<file path="src/rtl/toggle_ctrl.sv">
// Timed setup/hold pattern generator for the NAND-flash pin sequencer.
// Define TOGGLE_DEBUG_EN to drive live state on state_tb/delayCNT_tb/dummy_cnt (otherwise tied to 0).
module toggle_ctrl #(
  parameter logic [3:0] SETUP_CYCLES = 4'd4,
  parameter logic [3:0] HOLD_CYCLES  = 4'd4,
  parameter logic [4:0] IDLE_VEC     = 5'b11010
) (
  input  logic        clk,
  input  logic        reset,
  input  logic        enable,
  input  logic [11:0] cntUPTO,
  input  logic [4:0]  setupSignal,
  input  logic [4:0]  holdSignal,
  output logic        done,
  output logic [4:0]  outputVEC,
  output logic [1:0]  state_tb,
  output logic [3:0]  delayCNT_tb,
  output logic        dummy_cnt
);

  typedef enum logic [1:0] {
    IDLE  = 2'd0,
    SETUP = 2'd1,
    HOLD  = 2'd2,
    DONE  = 2'd3
  } state_t;

  state_t      state_reg, state_next;
  logic [3:0]  delay_reg, delay_next;
  logic [11:0] toggle_reg, toggle_next;
  logic [11:0] upto_reg, upto_next;
  logic [4:0]  setup_reg, setup_next;
  logic [4:0]  hold_reg, hold_next;
  logic [4:0]  vec_reg, vec_next;
  logic        done_reg, done_next;

  logic setup_last, hold_last, last_toggle;

  assign setup_last  = (delay_reg == SETUP_CYCLES - 4'd1);
  assign hold_last   = (delay_reg == HOLD_CYCLES - 4'd1);
  assign last_toggle = ((toggle_reg + 12'd1) == upto_reg);

  always_ff @(posedge clk or negedge reset) begin
    if (!reset) begin
      state_reg  <= IDLE;
      delay_reg  <= 4'd0;
      toggle_reg <= 12'd0;
      upto_reg   <= 12'd0;
      setup_reg  <= 5'd0;
      hold_reg   <= 5'd0;
      vec_reg    <= IDLE_VEC;
      done_reg   <= 1'b0;
    end else begin
      state_reg  <= state_next;
      delay_reg  <= delay_next;
      toggle_reg <= toggle_next;
      upto_reg   <= upto_next;
      setup_reg  <= setup_next;
      hold_reg   <= hold_next;
      vec_reg    <= vec_next;
      done_reg   <= done_next;
    end
  end

  always_comb begin
    state_next = state_reg;
    unique case (state_reg)
      IDLE:    if (enable) state_next = (cntUPTO == 12'd0) ? DONE : SETUP;
      SETUP:   if (setup_last) state_next = HOLD;
      HOLD:    if (hold_last) state_next = last_toggle ? DONE : SETUP;
      DONE:    state_next = IDLE;
      default: state_next = IDLE;
    endcase
  end

  // Next values of every registered output and counter.
  always_comb begin
    delay_next  = delay_reg;
    toggle_next = toggle_reg;
    upto_next   = upto_reg;
    setup_next  = setup_reg;
    hold_next   = hold_reg;
    vec_next    = vec_reg;
    done_next   = (state_next == DONE);
    unique case (state_reg)
      IDLE: begin
        delay_next  = 4'd0;
        toggle_next = 12'd0;
        if (enable) begin
          upto_next  = cntUPTO;
          setup_next = setupSignal;
          hold_next  = holdSignal;
          if (cntUPTO != 12'd0) vec_next = setupSignal;
        end
      end
      SETUP: begin
        if (setup_last) begin
          delay_next = 4'd0;
          vec_next   = hold_reg;
        end else begin
          delay_next = delay_reg + 4'd1;
        end
      end
      HOLD: begin
        if (hold_last) begin
          delay_next  = 4'd0;
          toggle_next = toggle_reg + 12'd1;
          vec_next    = last_toggle ? hold_reg : setup_reg;
        end else begin
          delay_next = delay_reg + 4'd1;
        end
      end
      DONE: begin
        delay_next  = 4'd0;
        toggle_next = 12'd0;
        vec_next    = IDLE_VEC;
      end
      default: vec_next = IDLE_VEC;
    endcase
  end

  assign done      = done_reg;
  assign outputVEC = vec_reg;

`ifdef TOGGLE_DEBUG_EN
  assign state_tb    = state_reg;
  assign delayCNT_tb = delay_reg;
  assign dummy_cnt   = toggle_reg[0];
`else
  assign state_tb    = 2'd0;
  assign delayCNT_tb = 4'd0;
  assign dummy_cnt   = 1'b0;
`endif

endmodule

</file>
<file path="config.mk">
export PLATFORM = asap7
export DESIGN_NAME = toggle_ctrl
export DESIGN_NICKNAME = d
export VERILOG_FILES = /design/src/rtl/toggle_ctrl.sv
export SDC_FILE = /design/constraint.sdc
export NUM_CORES = 1
export LEC_CHECK = 0
export ABC_AREA = 1
export ABC_CLOCK_PERIOD_IN_PS = 330
export BUFFER_PORTS_ARGS = -buffer_cell BUFx2_ASAP7_75t_R
export CORE_MARGIN = 1
export CORE_UTILIZATION = 53
export CORNER = BC
export CTS_BUF_LIST = BUFx8_ASAP7_75t_R
export CTS_CLUSTER_DIAMETER = 15
export CTS_CLUSTER_SIZE = 8
export DETAILED_ROUTE_END_ITERATION = 7
export PLACE_DENSITY = 0.76
export SLEW_MARGIN = 30
export SYNTH_ARGS = -nofsm -noshare
export SYNTH_HDL_FRONTEND = slang
export SYNTH_SLANG_ARGS = --single-unit
</file>
<file path="constraint.sdc">
# times in ps, capacitances in fF
create_clock -name clk -period 330 [get_ports clk]
set_input_delay 33 -clock clk [delete_from_list [all_inputs] [get_ports clk]]
set_output_delay 33 -clock clk [all_outputs]
set_load 2 [all_outputs]
</file>
<file path="asap7_excerpts/config.mk">
# From asap7/config.mk (excerpt)
# The design's config.mk overrides what is set with ?=.
export DONT_USE_CELLS          = *x1p*_ASAP7* *xp*_ASAP7*
export DONT_USE_CELLS          += SDF* ICG*
export IO_PLACER_H             ?= M4
export IO_PLACER_V             ?= M5
export PLACE_DENSITY ?= 0.60
export MIN_ROUTING_LAYER       ?= M2
export MIN_CLK_ROUTING_LAYER   ?= M4
export MAX_ROUTING_LAYER       ?= M7
</file>
<file path="asap7_excerpts/tech.lef">
# From asap7/lef/asap7_tech_1x_201209.lef (excerpt)
LAYER M2
  TYPE ROUTING ;
  DIRECTION HORIZONTAL ;
  WIDTH 0.018 ;
  PITCH 0.045 0.036 ;
END M2
LAYER M3
  TYPE ROUTING ;
  DIRECTION VERTICAL ;
  PITCH 0.036 ;
  WIDTH 0.018 ;
END M3
LAYER M4
  TYPE ROUTING ;
  DIRECTION HORIZONTAL ;
  PITCH 0.048 ;
  WIDTH 0.024 ;
END M4
LAYER M5
  TYPE ROUTING ;
  DIRECTION VERTICAL ;
  PITCH 0.048 ;
  WIDTH 0.024 ;
END M5
LAYER M6
  TYPE ROUTING ;
  DIRECTION HORIZONTAL ;
  PITCH 0.064 ;
  WIDTH 0.032 ;
END M6
LAYER M7
  TYPE ROUTING ;
  DIRECTION VERTICAL ;
  PITCH 0.064 ;
  WIDTH 0.032 ;
  TYPE ROUTING ;
  DIRECTION VERTICAL ;
END M7
# From asap7/lef/asap7sc7p5t_28_R_1x_220121a.lef (excerpt)
SITE asap7sc7p5t
  CLASS CORE ;
  SIZE 0.054 BY 0.270 ;
END asap7sc7p5t
</file>
<file path="asap7_excerpts/setRC.tcl">
# From asap7/setRC.tcl (excerpt)
# kohm/um and fF/um, for estimates until the routed wires are extracted.
set_layer_rc -layer M2 -resistance 4.62311E-02 -capacitance 1.84542E-01
set_layer_rc -layer M3 -resistance 3.63251E-02 -capacitance 1.53955E-01
set_layer_rc -layer M4 -resistance 2.03083E-02 -capacitance 1.89434E-01
set_layer_rc -layer M5 -resistance 1.93005E-02 -capacitance 1.71593E-01
set_layer_rc -layer M6 -resistance 1.18619E-02 -capacitance 1.76146E-01
set_layer_rc -layer M7 -resistance 1.25311E-02 -capacitance 1.47030E-01
set_wire_rc -signal -resistance 3.23151E-02 -capacitance 1.73323E-01
set_wire_rc -clock -resistance 5.13971E-02 -capacitance 1.44549E-01
</file>
<file path="asap7_excerpts/cells.lib">
/* Parts of the Liberty data used for synthesis and timing (excerpt, values as in the source).
   Cells: for some kinds of gate, the type with the most total area after synthesis (run 1). Some
   cells of the worst setup path after layout (run 1) are included. Delay tables are given for some
   arcs of that path, cut to the rows and columns near its slews and loads. Of an arc's conditions,
   only those that set its delay on the path are kept. Further tables are examples, with their first
   few index points only. All files have the units and conditions of the first. Other cells,
   attributes and tables are omitted. */
/* asap7/lib/NLDM/asap7sc7p5t_AO_RVT_FF_nldm_211120.lib.gz */
library (asap7sc7p5t_AO_RVT_FF_nldm_211120) {
  delay_model : table_lookup;
  capacitive_load_unit (1,ff);
  leakage_power_unit : "1pW";
  time_unit : "1ps";
  voltage_unit : "1V";
  input_threshold_pct_fall : 50;
  input_threshold_pct_rise : 50;
  nom_temperature : 0;
  nom_voltage : 0.77;
  output_threshold_pct_fall : 50;
  output_threshold_pct_rise : 50;
  slew_lower_threshold_pct_fall : 10;
  slew_lower_threshold_pct_rise : 10;
  slew_upper_threshold_pct_fall : 90;
  slew_upper_threshold_pct_rise : 90;
  operating_conditions (PVT_0P77V_0C) {
    process : 1;
    temperature : 0;
    voltage : 0.77;
  }
  cell (AO21x1_ASAP7_75t_R) {
    area : 0.08748;
    leakage_power () {
      value : 82.0151;
    }
    pin (Y) {
      direction : output;
      function : "(A1 * A2) + (B)";
      max_capacitance : 46.08;
    }
    pin (A1) {
      direction : input;
      capacitance : 0.620008;
      rise_capacitance : 0.620008;
      fall_capacitance : 0.611597;
    }
    pin (A2) {
      direction : input;
      capacitance : 0.634173;
      rise_capacitance : 0.634173;
      fall_capacitance : 0.634001;
    }
    pin (B) {
      direction : input;
      capacitance : 0.634463;
      rise_capacitance : 0.626818;
      fall_capacitance : 0.634463;
    }
  }
}
/* asap7/lib/NLDM/asap7sc7p5t_INVBUF_RVT_FF_nldm_220122.lib.gz */
library (asap7sc7p5t_INVBUF_RVT_FF_nldm_211120) {
  lu_table_template (delay_template_7x7_x1) {
    variable_1 : input_net_transition;
    variable_2 : total_output_net_capacitance;
  }
  cell (INVx5_ASAP7_75t_R) {
    area : 0.10206;
    pin (Y) {
      direction : output;
      function : "!A";
      max_capacitance : 184.32;
      timing () {
        related_pin : "A";
        timing_sense : negative_unate;
        timing_type : combinational;
        cell_fall (delay_template_7x7_x1) {
          index_1 ("20, 40, 80");
          index_2 ("2.88, 5.76, 11.52");
          values ( \
            "6.59726, 9.01964, 12.7441", \
            "8.20061, 11.4463, 16.4159", \
            "10.0308, 14.3484, 21.0467" \
          );
        }
      }
    }
    pin (A) {
      direction : input;
      capacitance : 3.22842;
      rise_capacitance : 3.22842;
      fall_capacitance : 3.22213;
    }
  }
}
/* asap7/lib/NLDM/asap7sc7p5t_OA_RVT_FF_nldm_211120.lib.gz */
library (asap7sc7p5t_OA_RVT_FF_nldm_211120) {
  lu_table_template (delay_template_7x7_x1) {
    variable_1 : input_net_transition;
    variable_2 : total_output_net_capacitance;
  }
  cell (OAI21x1_ASAP7_75t_R) {
    area : 0.11664;
    leakage_power () {
      value : 91.5746;
    }
    pin (Y) {
      direction : output;
      function : "(!A1 * !A2) + (!B)";
      max_capacitance : 46.08;
      timing () {
        related_pin : "A2";
        timing_sense : negative_unate;
        timing_type : combinational;
        cell_fall (delay_template_7x7_x1) {
          index_1 ("5, 10, 20");
          index_2 ("0.72, 1.44");
          values ( \
            "6.1407, 7.62529", \
            "7.03989, 8.62288", \
            "8.36556, 10.1542" \
          );
        }
      }
    }
    pin (A1) {
      direction : input;
      capacitance : 1.23921;
      rise_capacitance : 1.23921;
      fall_capacitance : 1.22492;
    }
    pin (A2) {
      direction : input;
      capacitance : 1.07892;
      rise_capacitance : 1.07761;
      fall_capacitance : 1.07892;
    }
    pin (B) {
      direction : input;
      capacitance : 1.37889;
      rise_capacitance : 1.37827;
      fall_capacitance : 1.37889;
    }
  }
}
/* asap7/lib/NLDM/asap7sc7p5t_SIMPLE_RVT_FF_nldm_211120.lib.gz */
library (asap7sc7p5t_SIMPLE_RVT_FF_nldm_250407) {
  lu_table_template (delay_template_7x7) {
    variable_1 : input_net_transition;
    variable_2 : total_output_net_capacitance;
  }
  cell (NAND2x1_ASAP7_75t_R) {
    area : 0.08748;
    cell_leakage_power : 73.0228;
    leakage_power () {
      value : 73.0228;
    }
    pin (Y) {
      direction : output;
      function : "(!A) + (!B)";
      max_capacitance : 46.08;
      timing () {
        related_pin : "A";
        timing_sense : negative_unate;
        timing_type : combinational;
        cell_rise (delay_template_7x7) {
          index_1 ("10, 20");
          index_2 ("0.72, 1.44, 2.88");
          values ( \
            "9.39398, 11.4082, 15.3268", \
            "12.2943, 14.6909, 18.764" \
          );
        }
      }
    }
    pin (A) {
      direction : input;
      capacitance : 1.07898;
      rise_capacitance : 1.07898;
      fall_capacitance : 1.04531;
    }
    pin (B) {
      direction : input;
      capacitance : 1.08055;
      rise_capacitance : 1.07894;
      fall_capacitance : 1.08055;
    }
  }
  cell (NOR2x1_ASAP7_75t_R) {
    area : 0.08748;
    cell_leakage_power : 45.8729;
    leakage_power () {
      value : 45.8729;
    }
    pin (Y) {
      direction : output;
      function : "(!A * !B)";
      max_capacitance : 46.08;
    }
    pin (A) {
      direction : input;
      capacitance : 1.08944;
      rise_capacitance : 1.05275;
      fall_capacitance : 1.08944;
    }
    pin (B) {
      direction : input;
      capacitance : 1.10419;
      rise_capacitance : 1.10419;
      fall_capacitance : 1.10223;
    }
  }
  cell (NOR2x2_ASAP7_75t_R) {
    area : 0.1458;
    pin (Y) {
      direction : output;
      function : "(!A * !B)";
      max_capacitance : 92.16;
      timing () {
        related_pin : "B";
        timing_sense : negative_unate;
        timing_type : combinational;
        cell_rise (delay_template_7x7) {
          index_1 ("20, 40, 80");
          index_2 ("5.76, 11.52");
          values ( \
            "16.54, 24.08", \
            "21.14, 30.3126", \
            "27.2185, 39.2934" \
          );
        }
      }
    }
    pin (A) {
      direction : input;
      capacitance : 2.10831;
      rise_capacitance : 2.03878;
      fall_capacitance : 2.10831;
    }
    pin (B) {
      direction : input;
      capacitance : 2.22658;
      rise_capacitance : 2.22658;
      fall_capacitance : 2.22236;
    }
  }
  cell (XOR2x1_ASAP7_75t_R) {
    area : 0.17496;
    pin (Y) {
      direction : output;
      function : "(A * !B) + (!A * B)";
      max_capacitance : 46.08;
      timing () {
        related_pin : "A";
        timing_sense : positive_unate;
        timing_type : combinational;
        when : "!B";
        cell_rise (delay_template_7x7) {
          index_1 ("10, 20, 40");
          index_2 ("1.44, 2.88, 5.76");
          values ( \
            "16.3972, 20.2987, 27.8126", \
            "18.8103, 22.7048, 30.224", \
            "22.0426, 25.8974, 33.4119" \
          );
        }
      }
    }
    pin (A) {
      direction : input;
      capacitance : 1.70045;
      rise_capacitance : 1.70045;
      fall_capacitance : 1.6877;
    }
    pin (B) {
      direction : input;
      capacitance : 1.69692;
      rise_capacitance : 1.69692;
      fall_capacitance : 1.63552;
    }
  }
}
/* asap7/lib/NLDM/asap7sc7p5t_SEQ_RVT_FF_nldm_220123.lib */
library (asap7sc7p5t_SEQ_RVT_FF_nldm_220123) {
  lu_table_template (delay_template_7x7) {
    variable_1 : input_net_transition;
    variable_2 : total_output_net_capacitance;
  }
  power_lut_template (passive_power_template_7x1) {
    variable_1 : input_transition_time;
  }
  cell (DFFASRHQNx1_ASAP7_75t_R) {
    area : 0.37908;
    leakage_power () {
      value : 190.671;
    }
    pin (QN) {
      direction : output;
      function : "IQN";
      max_capacitance : 46.08;
      timing () {
        related_pin : "CLK";
        timing_sense : non_unate;
        timing_type : rising_edge;
        cell_fall (delay_template_7x7) {
          index_1 ("5, 10, 20");
          index_2 ("2.88, 5.76, 11.52");
          values ( \
            "46.7566, 56.3899, 71.9257", \
            "48.2945, 57.9249, 73.4601", \
            "51.0991, 60.73, 76.2625" \
          );
        }
      }
    }
    pin (CLK) {
      direction : input;
      capacitance : 0.503152;
      rise_capacitance : 0.503152;
      fall_capacitance : 0.502958;
      internal_power () {
        when : "(!D * !RESETN * !SETN * !QN)";
        rise_power (passive_power_template_7x1) {
          index_1 ("5, 10");
          values ( \
            "0.3345, 0.32966" \
          );
        }
      }
    }
    pin (D) {
      direction : input;
      capacitance : 0.623429;
      rise_capacitance : 0.623429;
      fall_capacitance : 0.620511;
    }
    pin (RESETN) {
      direction : input;
      capacitance : 0.802909;
      rise_capacitance : 0.802909;
      fall_capacitance : 0.800303;
    }
    pin (SETN) {
      direction : input;
      capacitance : 1.16446;
      rise_capacitance : 1.16211;
      fall_capacitance : 1.16446;
    }
    ff (IQN,IQNN) {
      clear : "!SETN";
      clocked_on : "CLK";
      next_state : "!D";
      preset : "!RESETN";
    }
  }
}
</file>
# Word-level counts from Yosys, hierarchy flattened
# Index checks and enable logic that the tools add are counted.
dict set report totals {
  register_bits 46
  inputBits 25
  output_inout_bits 13
}
dict set report classes {
  addsub 2
  eq_ne 10
  mux 16
  n_reduce_logical 9
}
# operator count
set ops {}
lappend ops {{5-bit 2-to-1 mux} 5}
lappend ops {{12-bit one-hot mux with 2 select lines} 1}
lappend ops {{5-bit one-hot mux with 4 select lines} 1}
lappend ops {{12-bit by 1-bit adder with 12-bit output, second input constant} 1}
lappend ops {{12-bit == test} 1}
lappend ops {{12-bit logical NOT} 1}
lappend ops {{12-bit 2-to-1 mux} 1}
lappend ops {{12-bit nonzero test} 1}
lappend ops {{2-bit 2-to-1 mux} 5}
lappend ops {{2-bit inequality test, second input constant} 4}
lappend ops {{2-bit one-hot mux with 4 select lines} 1}
lappend ops {{4-bit one-hot mux with 2 select lines} 1}
lappend ops {{2-bit == test, second input constant} 3}
lappend ops {{4-bit by 1-bit adder with 4-bit output, second input constant} 1}
lappend ops {{4-bit by 2-bit == test with 1-bit output, second input constant} 1}
lappend ops {{4-bit 2-to-1 mux} 1}
lappend ops {{2-bit AND reduction} 2}
lappend ops {{4-bit AND reduction} 1}
lappend ops {{2-bit OR reduction} 2}
lappend ops {{2-bit by 1-bit == test with 1-bit output, second input constant} 1}
lappend ops {{2-bit logical NOT} 1}
lappend ops {{2-bit nonzero test} 1}

# Depth between registers and ports, before layout
# Gate-level depths: netlist (run 1).
dict set report depth {
  word_depth 6
  mapped_depth 13
}

# Worst setup path before layout (run 1)
# OpenSTA, ideal clock, no wires.
dict set report synth_timing {
  path_type {reg-to-reg}
  from {register toggle_reg[0]}
  to {register done_reg (netlist: done)}
  setup_ps 14.5
  arrival_ps 237.3
  t_required_ps 315.5
  path_slack_ps 78.1
  path_stages_with_launch 13
  path_buffers 0
  synth_period_minus_slack_ps 251.9
  path_cell_list {DFFASRHQNx1 NOR2x2 NAND2x2 NOR2x2 NAND2x2 NOR2x1 OAI21x1 NAND2x2 NOR2x2 NAND2x2 INVx5 AO31x2 AND2x4}
}
dict set report synth_via {
  elab_chain_len 6
}
# element line
set synth_lines {}
lappend synth_lines {{start: declaration} 30} ;# logic [11:0] toggle_reg, toggle_next;
lappend synth_lines {{start signal: assignment} 56} ;# toggle_reg <= toggle_next;
lappend synth_lines {{12-bit by 1-bit adder with 12-bit output} 41} ;# assign last_toggle = ((toggle_reg + 12'd1) == upto_reg);
lappend synth_lines {{12-bit == test} 41}
lappend synth_lines {{2-bit 2-to-1 mux (2 in a row)} 70} ;# HOLD: if (hold_last) state_next = last_toggle ? DONE : SETUP;
lappend synth_lines {{2-bit one-hot mux with 4 select lines} 67} ;# unique case (state_reg)
lappend synth_lines {{net state_next[1]} 28} ;# state_t state_reg, state_next;
lappend synth_lines {{2-bit == test} 84} ;# done_next = (state_next == DONE);
lappend synth_lines {{net done_next} 35} ;# logic done_reg, done_next;
lappend synth_lines {{end signal: assignment} 61} ;# done_reg <= done_next;
lappend synth_lines {{end: declaration} 35}
# The timed path passes the listed nets, and every way through them passes these cells.
# A chain may end at the register's enable or synchronous reset.

# Worst setup path in the final report (run 1)
dict set report layout_timing {
  from {register toggle_reg[0]}
  to {register vec_reg[0] (netlist: outputVEC[0])}
}
dict set report layout_via {
  elab_chain_len 5
}
# element line
set layout_lines {}
lappend layout_lines {{12-bit by 1-bit adder with 12-bit output} 41}
lappend layout_lines {{12-bit == test} 41}
lappend layout_lines {{5-bit 2-to-1 mux} 108} ;# vec_next = last_toggle ? hold_reg : setup_reg;
lappend layout_lines {{5-bit 2-to-1 mux} 105} ;# if (hold_last) begin
lappend layout_lines {{5-bit one-hot mux with 4 select lines} 85} ;# unique case (state_reg)
lappend layout_lines {{end signal: assignment} 60} ;# vec_reg <= vec_next;
lappend layout_lines {{end: declaration} 34} ;# logic [4:0] vec_reg, vec_next;
# No other way between the ends. The select of a mux whose other input is x is not followed.

# The excerpt's cells in the synthesized netlist (run 1)
# cell_type count total_area_um2
set synth_cell_usage {}
lappend synth_cell_usage {DFFASRHQNx1 46 17.438}
lappend synth_cell_usage {NOR2x1 50 4.374}
lappend synth_cell_usage {NAND2x1 28 2.449}
lappend synth_cell_usage {AO21x1 25 2.187}
lappend synth_cell_usage {OAI21x1 18 2.100}
lappend synth_cell_usage {NOR2x2 5 0.729}
lappend synth_cell_usage {XOR2x1 1 0.175}
lappend synth_cell_usage {INVx5 1 0.102}
lappend synth_cell_usage {{types not in the excerpt (24)} 140 13.909}
lappend synth_cell_usage {{all cells} 314 43.463}

# Cell delays on the worst setup path of the routed design (run 1)
# Loads are pin plus wire capacitance. Wire resistance can move a delay away from a plain table lookup.
dict set report layout_path_start {
  path_type {reg-to-reg}
  launch_clock_arrival_ps 37.2
}
# cell_type arc edges wire_delay_in_ps input_transition_ps fanout output_load_fF cell_delay_ps
set layout_arcs {}
lappend layout_arcs {DFFASRHQNx1 {CLK to QN} {rise to fall} 0.0 14.0 5 5.66 58.4}
lappend layout_arcs {NOR2x2 {B to Y} {fall to rise} 0.5 41.3 6 10.90 28.7}
lappend layout_arcs {NAND2x2 {B to Y} {rise to fall} 1.9 44.0 4 5.53 17.2}
lappend layout_arcs {NOR2x2 {A to Y} {fall to rise} 0.7 24.2 6 9.93 22.2}
lappend layout_arcs {NAND2x2 {B to Y} {rise to fall} 0.8 35.0 3 2.90 11.8}
lappend layout_arcs {NAND2x1 {A to Y} {fall to rise} 0.2 15.5 1 1.76 14.1}
lappend layout_arcs {XOR2x1 {A to Y} {rise to rise} 0.1 16.9 2 2.92 21.9}
lappend layout_arcs {NOR2x2 {A to Y} {rise to fall} 0.4 24.4 1 2.36 12.9}
lappend layout_arcs {NAND2x2 {B to Y} {fall to rise} 0.2 13.9 6 10.25 21.0}
lappend layout_arcs {INVx5 {A to Y} {rise to fall} 0.8 37.6 4 5.13 10.2}
lappend layout_arcs {AOI21x1 {A2 to Y} {fall to rise} 0.4 13.9 1 1.26 10.9}
lappend layout_arcs {OAI21x1 {A2 to Y} {rise to fall} 0.1 17.0 1 1.23 9.2}
lappend layout_arcs {AOI21x1 {A2 to Y} {fall to rise} 0.1 20.6 1 0.87 11.1}
dict set report layout_path_end {
  arrival_ps 293.3
  t_required_ps 354.0
  path_slack_ps 60.7
}

==> flow_summary.json, run 1 <==
{
  "clock-sinks": 46,
  "io_pins": 38,
  "hp-class": "in2reg",
  "syn_area_per_cell_sq_um": 0.138,
  "clk_latency_ps": 37,
  "rows": 33,
  "start_util": 0.541,
  "core_sq_um": 80.4,
  "area_growth_pct": 15.0,
  "cts.reportedPaths.clkPinSlew_ps": 15,
  "status": "completed",
  "fill_cells": 439,
  "hold_buffers": 0,
  "min_from": "holdSignal[2]",
  "fin_setup_tns_ps": 0,
  "hpwlAfterDp_um": 568,
  "syn_inst": 314,
  "overflow": 0,
  "via_per_inst": 6.17,
  "cp.arrival_ps": 293,
  "cts_resized": 0,
  "cts_setup_buffers": 0,
  "ctsLongestPathBuffers": 2,
  "netlist_area_sq_um": 43.5,
  "p_leak_nw": 27.2,
  "hold_depth": 2,
  "yosysUniqueCellTypes": 32,
  "port_buffers": 30,
  "wire_per_inst_um": 1.61,
  "skew_ps": 2.37,
  "dp.cells": 448,
  "synth.top_cells.by_area": "DFFASRHQNx1 (40%), NOR2x1 (10%), NAND2x1 (5.6%)",
  "yosys.area.top_type": "DFFASRHQNx1",
  "hold_path_end": "hold_reg[2]$_DFFE_PN0P_",
  "end_kind": "flip-flop",
  "dieArea_sq_um": 122,
  "cap_violations": 0,
  "die_x_um": 11.1,
  "drtIter0Drc": 65,
  "yosys_warnings": 1,
  "fin_cells": 456,
  "power_per_cell_area_nw_per_um2": 6570,
  "n_antenna_cell": 0,
  "grt_max_degree": 47,
  "slew_headroom": 0.503,
  "drive_gt1_frac": 0.221,
  "startpoint_type": "flip-flop",
  "critPathKind": "reg2reg",
  "first_pass_iters": 2,
  "synth_seq_area_share": 0.401,
  "reg2reg_depth": 12,
  "hold_viol": 0,
  "grt_pass1_wl_mm": 1.25,
  "antenna_left": 0,
  "grt_pass1_vias": 2753,
  "wirelength_um": 732,
  "cts_tree": "built",
  "drc_errors": 0,
  "vias": 2815,
  "rsz0062_at_grt": "no",
  "cts_inserted_buffers": 5,
  "die_h_um": 11.1,
  "grt_util_all_layers": 0.0781,
  "critPathRequiredTime_ps": 354,
  "cts_root_buf": "BUFx8",
  "rr_startpoint": "toggle_reg[0]$_DFFE_PN0P_",
  "cp_max_fo": 6,
  "reg2reg_to": "outputVEC[0]$_DFFE_PN0P_",
  "finish.net_count": 414,
  "tightestPinTransition_ps": 159,
  "max_freq_mhz": 3710,
  "layout_min_cycle_time_ps": 269,
  "htree_levels": 2,
  "yosys_register_bits": 46,
  "setup_viol": 0,
  "fin_crit_sh": 0.816,
  "slew_viol_final": 0,
  "ir_drop_mv": 2.43,
  "place_congestion": 0.566,
  "r2r_setup_slack_ps": 61,
  "yosysTopAreaCellShare": 0.401
}
==> layer usage <==
metal  track usage  wire [um]
M7               0          0
M6               0          0
M5          0.0263         24
M4          0.0171         60
M3           0.152        353
M2           0.188        293
==> report_power, final <==
| group | switching (mW) | total (mW) | internal (mW) | leakage, nW |
|---|---|---|---|---|
| clock | 0.0767 | 0.151 | 0.0742 | 0.940 |
| combinational | 0.0136 | 0.0188 | 0.00523 | 20.7 |
| sequential | 0 | 0.159 | 0.159 | 5.55 |
| total | 0.0902 | 0.328 | 0.238 | 27.2 |
==> cells in the mapped netlist <==
| cell type | count |
|---|---|
| XNOR2x2 | 2 |
| INVx3 | 1 |
| OA21x2 | 1 |
| INVx5 | 1 |
| TIEHIx1 | 1 |
| DFFASRHQNx1 | 46 |
| NOR3x1 | 7 |
| INVx1 | 41 |
| NAND3x2 | 2 |
| AOI21x1 | 9 |
| TIELOx1 | 1 |
| AND2x2 | 8 |
| OR3x1 | 1 |
| NOR2x1 | 50 |
| NAND2x1 | 28 |
| AO21x1 | 25 |
| AND2x4 | 1 |
| AO32x1 | 5 |
| AO31x2 | 1 |
| OR4x1 | 4 |
| NAND3x1 | 5 |
| OR2x2 | 1 |
| AND3x1 | 5 |
| NOR2x2 | 5 |
| AO22x1 | 6 |
| BUFx2 | 14 |
| NAND2x2 | 7 |
| AO221x2 | 1 |
| XOR2x1 | 1 |
| XOR2x2 | 10 |
| OAI21x1 | 18 |
| OA211x2 | 6 |
==> layout make-up <==
cell class / count / area, sq um / area share
tie: 53 / 2.32 / 0.0464
inverter: 43 / 1.97 / 0.0394
timing repair buffer: 31 / 2.27 / 0.0455
clock inverter: 3 / 0.248 / 0.00496
tap: 66 / 1.92 / 0.0385
clock buffer: 5 / 0.875 / 0.0175
sequential: 46 / 17.4 / 0.349
multi-input combinational: 209 / 22.9 / 0.459
==> worst max-delay path: stages (launching register included) <==
cell	delay, ps
DFFASRHQNx1	58
NOR2x2	29
NAND2x2	17
NOR2x2	22
NAND2x2	12
NAND2x1	14
XOR2x1	22
NOR2x2	13
NAND2x2	21
INVx5	10
AOI21x1	11
OAI21x1	9
AOI21x1	11
==> worst max-delay path by stage <==
stage,startpoint,endpoint,slack [ps],depth (start not counted)
after floorplan,toggle_reg[0]$_DFFE_PN0P_,done$_DFF_PN0_,78,12
after global placement,toggle_reg[7]$_DFFE_PN0P_,outputVEC[0]$_DFFE_PN0P_,69,13
after detailed placement,toggle_reg[0]$_DFFE_PN0P_,outputVEC[0]$_DFFE_PN0P_,65,12
after CTS,toggle_reg[0]$_DFFE_PN0P_,outputVEC[0]$_DFFE_PN0P_,62,12
after global routing,toggle_reg[0]$_DFFE_PN0P_,outputVEC[0]$_DFFE_PN0P_,52,12
final,toggle_reg[0]$_DFFE_PN0P_,outputVEC[0]$_DFFE_PN0P_,61,12
==> placed cells by master, fill, tap and decap left out, types with 2 or more instances in the layout <==
master,synthesis,layout
BUFx8,0,5
OR4x1,4,4
NOR2x1,50,50
DFFASRHQNx1,46,46
AO21x1,25,25
NAND3x2,2,2
BUFx2,14,30
INVx4,0,2
TIEHIx1,1,46
INVx1,41,41
INVx3,1,2
XOR2x2,10,10
AND3x1,5,5
NAND2x2,7,7
NOR3x1,7,7
NAND3x1,5,5
OAI21x1,18,18
AO22x1,6,6
AO32x1,5,5
XNOR2x2,2,2
AND2x2,8,8
OA211x2,6,6
TIELOx1,1,7
AOI21x1,9,9
NOR2x2,5,5
NAND2x1,28,28
==> kinds of logic after synthesis <==
| group | synth area share |
|---|---|
| buf+inv | 0.0688 |
| flops | 0.401 |
| compound gates | 0.182 |
| simple gates | 0.298 |
| other cells | 0.00201 |
| xor+xnor | 0.0483 |
==> stage by stage <==
stage,hold slack (ps),util,cell area [sq um],power (mW),setup slack [ps]
detailed placement,47.9,0.608,48.9,0.181,64.7
CTS,6.78,0.622,50.0,0.331,62.4
global placement,47.7,0.608,48.9,0.181,68.6
global route,5.80,0.622,50.0,0.339,51.7
finish,7.21,0.622,50.0,0.328,60.7
floorplan,7.21,-,45.7,0.171,78.1
No activity file was read; power rests on OpenSTA's default activity.
==> run 2, diff against run 1 <==
--- a/config.mk
+++ b/config.mk
@@ -6,7 +6,7 @@
 export NUM_CORES = 1
 export LEC_CHECK = 0
 export ABC_AREA = 1
-export ABC_CLOCK_PERIOD_IN_PS = 330
+export ABC_CLOCK_PERIOD_IN_PS = 220
 export BUFFER_PORTS_ARGS = -buffer_cell BUFx2_ASAP7_75t_R
 export CORE_MARGIN = 1
 export CORE_UTILIZATION = 53
@@ -15,7 +15,7 @@
 export CTS_CLUSTER_DIAMETER = 15
 export CTS_CLUSTER_SIZE = 8
 export DETAILED_ROUTE_END_ITERATION = 7
-export PLACE_DENSITY = 0.76
+export PLACE_DENSITY = 0.79
 export SLEW_MARGIN = 30
 export SYNTH_ARGS = -nofsm -noshare
 export SYNTH_HDL_FRONTEND = slang
==> constraint.sdc (replaced) <==
# times in ps, capacitances in fF
create_clock -name clk -period 220 [get_ports clk]
set_input_delay 22 -clock clk [delete_from_list [all_inputs] [get_ports clk]]
set_output_delay 22 -clock clk [all_outputs]
set_load 2 [all_outputs]
==> run 2 against run 1 <==
Against the previous run: the run now ends with negative setup slack unresolved; cell count increased by 13%; global-route usage up 0.66 points; non-clock buffer count rose by 59; core utilization grew 6.4 points; clock power rose by 41%; critical path type unchanged; wire length rose by 11%; sequential power is 50% higher.
==> flow_summary.json, run 2 (synthesis results as in run 1) <==
{
  "grt_pass1_vias": 3017,
  "port_buffers": 30,
  "io_pins": 38,
  "cts_root_buf": "BUFx8",
  "finish.net_count": 473,
  "rr_startpoint": "toggle_reg[1]$_DFFE_PN0P_",
  "final_common_cell": "BUFx2",
  "clock-sinks": 46,
  "max_freq_mhz": 4070,
  "start_util": 0.541,
  "die_x_um": 11.1,
  "tightestPinTransition_ps": 79.4,
  "place_congestion": 0.570,
  "drc_errors": 0,
  "rsz0062_at_grt": "yes",
  "dieArea_sq_um": 122,
  "fin_total_pwr_uw": 489,
  "slew_headroom": 0.752,
  "final_cell_mix": "BUFx2 (52), NOR2x1 (49), DFFASRHQNx1 (46), TIEHIx1 (46), INVx1 (43)",
  "htree_levels": 2,
  "hold_viol": 0,
  "min_from": "setupSignal[0]",
  "status": "finished, violations left",
  "cts.reportedPaths.clkPinSlew_ps": 14,
  "ir_drop_mv": 3.76,
  "via_per_inst": 5.96,
  "cts_tree": "built",
  "wirelength_um": 812,
  "cap_violations": 0,
  "hold_depth": 2,
  "hold_slack_ps": 1.13,
  "power_per_cell_area_nw_per_um2": 8860,
  "core_sq_um": 80.4,
  "n_antenna_cell": 0,
  "cp_max_fo": 6,
  "critPathRequiredTime_ps": 243,
  "vias": 3068,
  "skew_ps": 3.39,
  "setup_ws_ps": -25.5,
  "grt_util_all_layers": 0.0847,
  "antenna_left": 0,
  "die_h_um": 11.1,
  "setup_viol": 7,
  "overflow": 0,
  "wire_per_inst_um": 1.58,
  "rows": 33,
  "failed_checks": "negative setup slack",
  "fin_crit_sh": 1.12,
  "drive_gt1_frac": 0.323,
  "hpwlAfterDp_um": 624,
  "layout_min_cycle_time_ps": 245,
  "p_leak_nw": 33.5,
  "grt_max_degree": 29,
  "slew_viol_final": 0,
  "critPathKind": "reg2reg",
  "cts_inserted_buffers": 5,
  "first_pass_iters": 4,
  "reg2reg_depth": 12,
  "clk_latency_ps": 38,
  "hold_path_end": "setup_reg[0]$_DFFE_PN0P_",
  "startpoint_type": "flip-flop",
  "cp.arrival_ps": 268,
  "reg2reg_to": "outputVEC[1]$_DFFE_PN1P_",
  "end_kind": "flip-flop",
  "r2r_setup_slack_ps": -25,
  "grt_pass1_wl_mm": 1.36,
  "hp-class": "in2reg",
  "ctsLongestPathBuffers": 2,
  "drtIter0Drc": 81,
  "area_growth_pct": 26.9
}
run 2: through the flow:
stage,area (sq um),setup slack [ps],setup TNS (ps),utilization,instances
floorplan,45.7,-31.9,-200,-,365
detailed placement,51.8,-25.6,-155,0.645,481
CTS,54.9,-26.2,-158,0.684,514
global route,55.2,-33.8,-208,0.687,515
global placement,51.8,-21.3,-127,0.645,481
finish,55.2,-25.5,-152,0.687,515
run 2: what timing repair did:
item | in CTS | in global routing
endpoints found under the setup margin | 7 | 7
hold buffers | 22 | 0
setup buffers | 3 | 1
pin swaps | 10 | 5
hold endpoints to repair | 37 | 0
gates resized for setup | 2 | 2
run 2: final cells by class:
class / count / area, sq um
fillers: 411 / 25.2
multi-input cells: 209 / 23.1
flip-flops and latches: 46 / 17.4
repair buffers: 90 / 7.35
tie cells: 53 / 2.32
inverters: 43 / 1.97
well taps: 66 / 1.92
clock buffers: 5 / 0.875
clock inverters: 3 / 0.160
run 2: worst max-delay path by stage:
stage	slack (ps)	start	end
after floorplan	-32	toggle_reg[0]$_DFFE_PN0P_	done$_DFF_PN0_
after global placement	-21	toggle_reg[1]$_DFFE_PN0P_	done$_DFF_PN0_
after detailed placement	-26	toggle_reg[1]$_DFFE_PN0P_	done$_DFF_PN0_
after CTS	-26	toggle_reg[1]$_DFFE_PN0P_	outputVEC[2]$_DFFE_PN0P_
after global routing	-34	toggle_reg[1]$_DFFE_PN0P_	outputVEC[2]$_DFFE_PN0P_
final	-25	toggle_reg[1]$_DFFE_PN0P_	outputVEC[1]$_DFFE_PN1P_
run 2: power by group:
| part | switching, mW | internal (mW) |
|---|---|---|
| combinational | 0.0231 | 0.0153 |
| clock | 0.105 | 0.108 |
| sequential | 0 | 0.238 |
run 2: layer usage:
metal  wire, um  GRT usage
M7            0          0
M6            0          0
M5           23     0.0205
M4           56     0.0214
M3          419      0.176
M2          313      0.194
run 2: worst max-delay path: stages (launching register included):
cell and delay, ps:
DFFASRHQNx1 49, NOR2x2 21, BUFx6f 18, NAND3x2 16, OR2x2 22, NAND2x1 7, XOR2x2 26, NOR2x1 11
NAND2x2 20, OAI21x1 10, NAND2x1 12, OAI21x1 8, NAND2x1 8
==> run 3, diff against run 2 <==
--- a/config.mk
+++ b/config.mk
@@ -15,6 +15,7 @@
 export CTS_CLUSTER_DIAMETER = 15
 export CTS_CLUSTER_SIZE = 8
 export DETAILED_ROUTE_END_ITERATION = 7
+export MAX_ROUTING_LAYER = M5
 export PLACE_DENSITY = 0.79
 export SLEW_MARGIN = 30
 export SYNTH_ARGS = -nofsm -noshare
==> run 3 against run 2 <==
Against the previous run: the run still ends with negative setup slack unresolved; largest power group unchanged; total power rose by 3.6%; die area did not move; via count fell by 2.1%; critical path type unchanged.
==> flow_summary.json, run 3 (synthesis results as in run 1) <==
{
  "ir_drop_mv": 4.11,
  "placed_cell_area_sq_um": 51.8,
  "grt_util_all_layers": 0.107,
  "n_antenna_cell": 0,
  "slew_headroom": 0.762,
  "utilization": 0.687,
  "htree_levels": 2,
  "fin_setup_tns_ps": -134,
  "drtIter0Drc": 67,
  "cp.arrival_ps": 276,
  "cts_root_buf": "BUFx8",
  "io_pins": 38,
  "tightestPinTransition_ps": 76.2,
  "cap_violations": 0,
  "fin_area_sq_um": 55.2,
  "final_common_cell": "BUFx2",
  "cts_inserted_buffers": 5,
  "first_pass_iters": 3,
  "fin_crit_sh": 1.10,
  "slew_viol_final": 0,
  "place_congestion": 0.594,
  "startpoint_type": "flip-flop",
  "p_leak_nw": 33.4,
  "wirelength_um": 786,
  "end_kind": "flip-flop",
  "rsz0062_at_grt": "yes",
  "die_h_um": 11.1,
  "die_x_um": 11.1,
  "via_per_inst": 5.82,
  "hold_viol": 0,
  "setup_ws_ps": -22.4,
  "layout_min_cycle_time_ps": 242,
  "critPathKind": "reg2reg",
  "critical_path.max_stage_delay_ps": 49,
  "failed_checks": "negative setup slack",
  "setup_viol": 7,
  "clk_latency_ps": 37,
  "max_freq_mhz": 4130,
  "port_buffers": 30,
  "core_sq_um": 80.4,
  "rows": 33,
  "ctsLongestPathBuffers": 2,
  "drive_gt1_frac": 0.327,
  "overflow": 0,
  "clock-sinks": 46,
  "critPathSlowestCell": "DFFASRHQNx1",
  "hpwlAfterDp_um": 622,
  "dp_slack_ps": -25.7,
  "cp_max_fo": 5,
  "crit_family": "simple AND/OR/NAND/NOR gates",
  "final_cell_mix": "BUFx2 (53), NOR2x1 (48), DFFASRHQNx1 (46), TIEHIx1 (46), INVx1 (42)",
  "hp-class": "in2async",
  "cp_num_buf_inv": 2,
  "status": "finished, violations left",
  "crit_chain": "NOR2x2 > BUFx3 > XOR2x2 > XOR2x2 > NAND2x1 > NOR2x1 > NAND3x2 > BUFx3 > NOR3x1 > OAI21x1 > AOI21x1",
  "dieArea_sq_um": 122,
  "drc_errors": 0,
  "antenna_left": 0,
  "fin_total_pwr_uw": 507,
  "wire_per_inst_um": 1.52,
  "power_per_cell_area_nw_per_um2": 9190,
  "critPathRequiredTime_ps": 253,
  "cts_tree": "built",
  "area_growth_pct": 26.9,
  "grt_pass1_wl_mm": 1.33,
  "vias": 3005,
  "skew_ps": 3.00,
  "grt_pass1_vias": 2942,
  "finish.net_count": 474,
  "start_util": 0.541,
  "grt_max_degree": 29,
  "cts.reportedPaths.clkPinSlew_ps": 15
}
run 3: cell types whose count changed in the layout (fill, tap and decap cells not counted), sizes merged:
cell and change:
INV -1, BUF +2
run 3: final timing paths:
path                                            from                  endpoint  slack (ps)  cells after the start
max reg2reg                toggle_reg[0]$_DFFE_PN0P_  outputVEC[0]$_DFFE_PN0P_         -22                     11
max in group asynchronous                      reset  upto_reg[10]$_DFFE_PN0P_         160                      3
max                        toggle_reg[0]$_DFFE_PN0P_  outputVEC[0]$_DFFE_PN0P_         -22                     11
min                                            reset   upto_reg[0]$_DFFE_PN0P_           5                      2
min in group clk                       holdSignal[2]   hold_reg[2]$_DFFE_PN0P_           8                      3
min reg2reg                 outputVEC[3]$_DFFE_PN1P_  outputVEC[3]$_DFFE_PN1P_          49                      3
run 3: through the flow:
stage          instances  hold WS, ps
3_5_place_dp         481         35.4
3_3_place_gp         481         35.3
4_1_cts              512       0.0388
5_1_grt              516         6.10
2_1_floorplan        365        -3.79
6_report             516         4.83
run 3: power by group:
group	switching, mW	internal (mW)	total [mW]
Clock	0.105	0.126	0.231
Combinational	0.0230	0.0155	0.0385
Sequential	0	0.238	0.238
Total	0.128	0.379	0.507
run 3: routing by layer:
metal | up-vias | GRT usage | part of all wire | wire length [um]
M1 | 1221 | - | - | -
M2 | 1618 | 0.194 | 0.39 | 303
M3 | 143 | 0.166 | 0.50 | 394
M4 | 23 | 0.0177 | 0.076 | 60
M5 | 0 | 0.0246 | 0.034 | 27
M6 | 0 | - | 0 | 0
M7 | - | - | 0 | 0
run 3: final cells by class:
type,count,area [sq um]
clock buffer,6,1.05
fill,447,25.2
clock inverter,2,0.102
multi-input combinational,209,23.1
timing repair buffer,91,7.30
tie,53,2.32
sequential,46,17.4
inverter,43,1.97
tap,66,1.92
run 3: timing repair:
action / 4_1_cts / 5_1_grt
cloned: 0 / 0
resized for setup: 1 / 1
hold endpoints to repair: 36 / 2
setup buffers: 2 / 2
setup endpoints to repair: 7 / 7
pin swaps: 2 / 6
hold buffers: 21 / 2
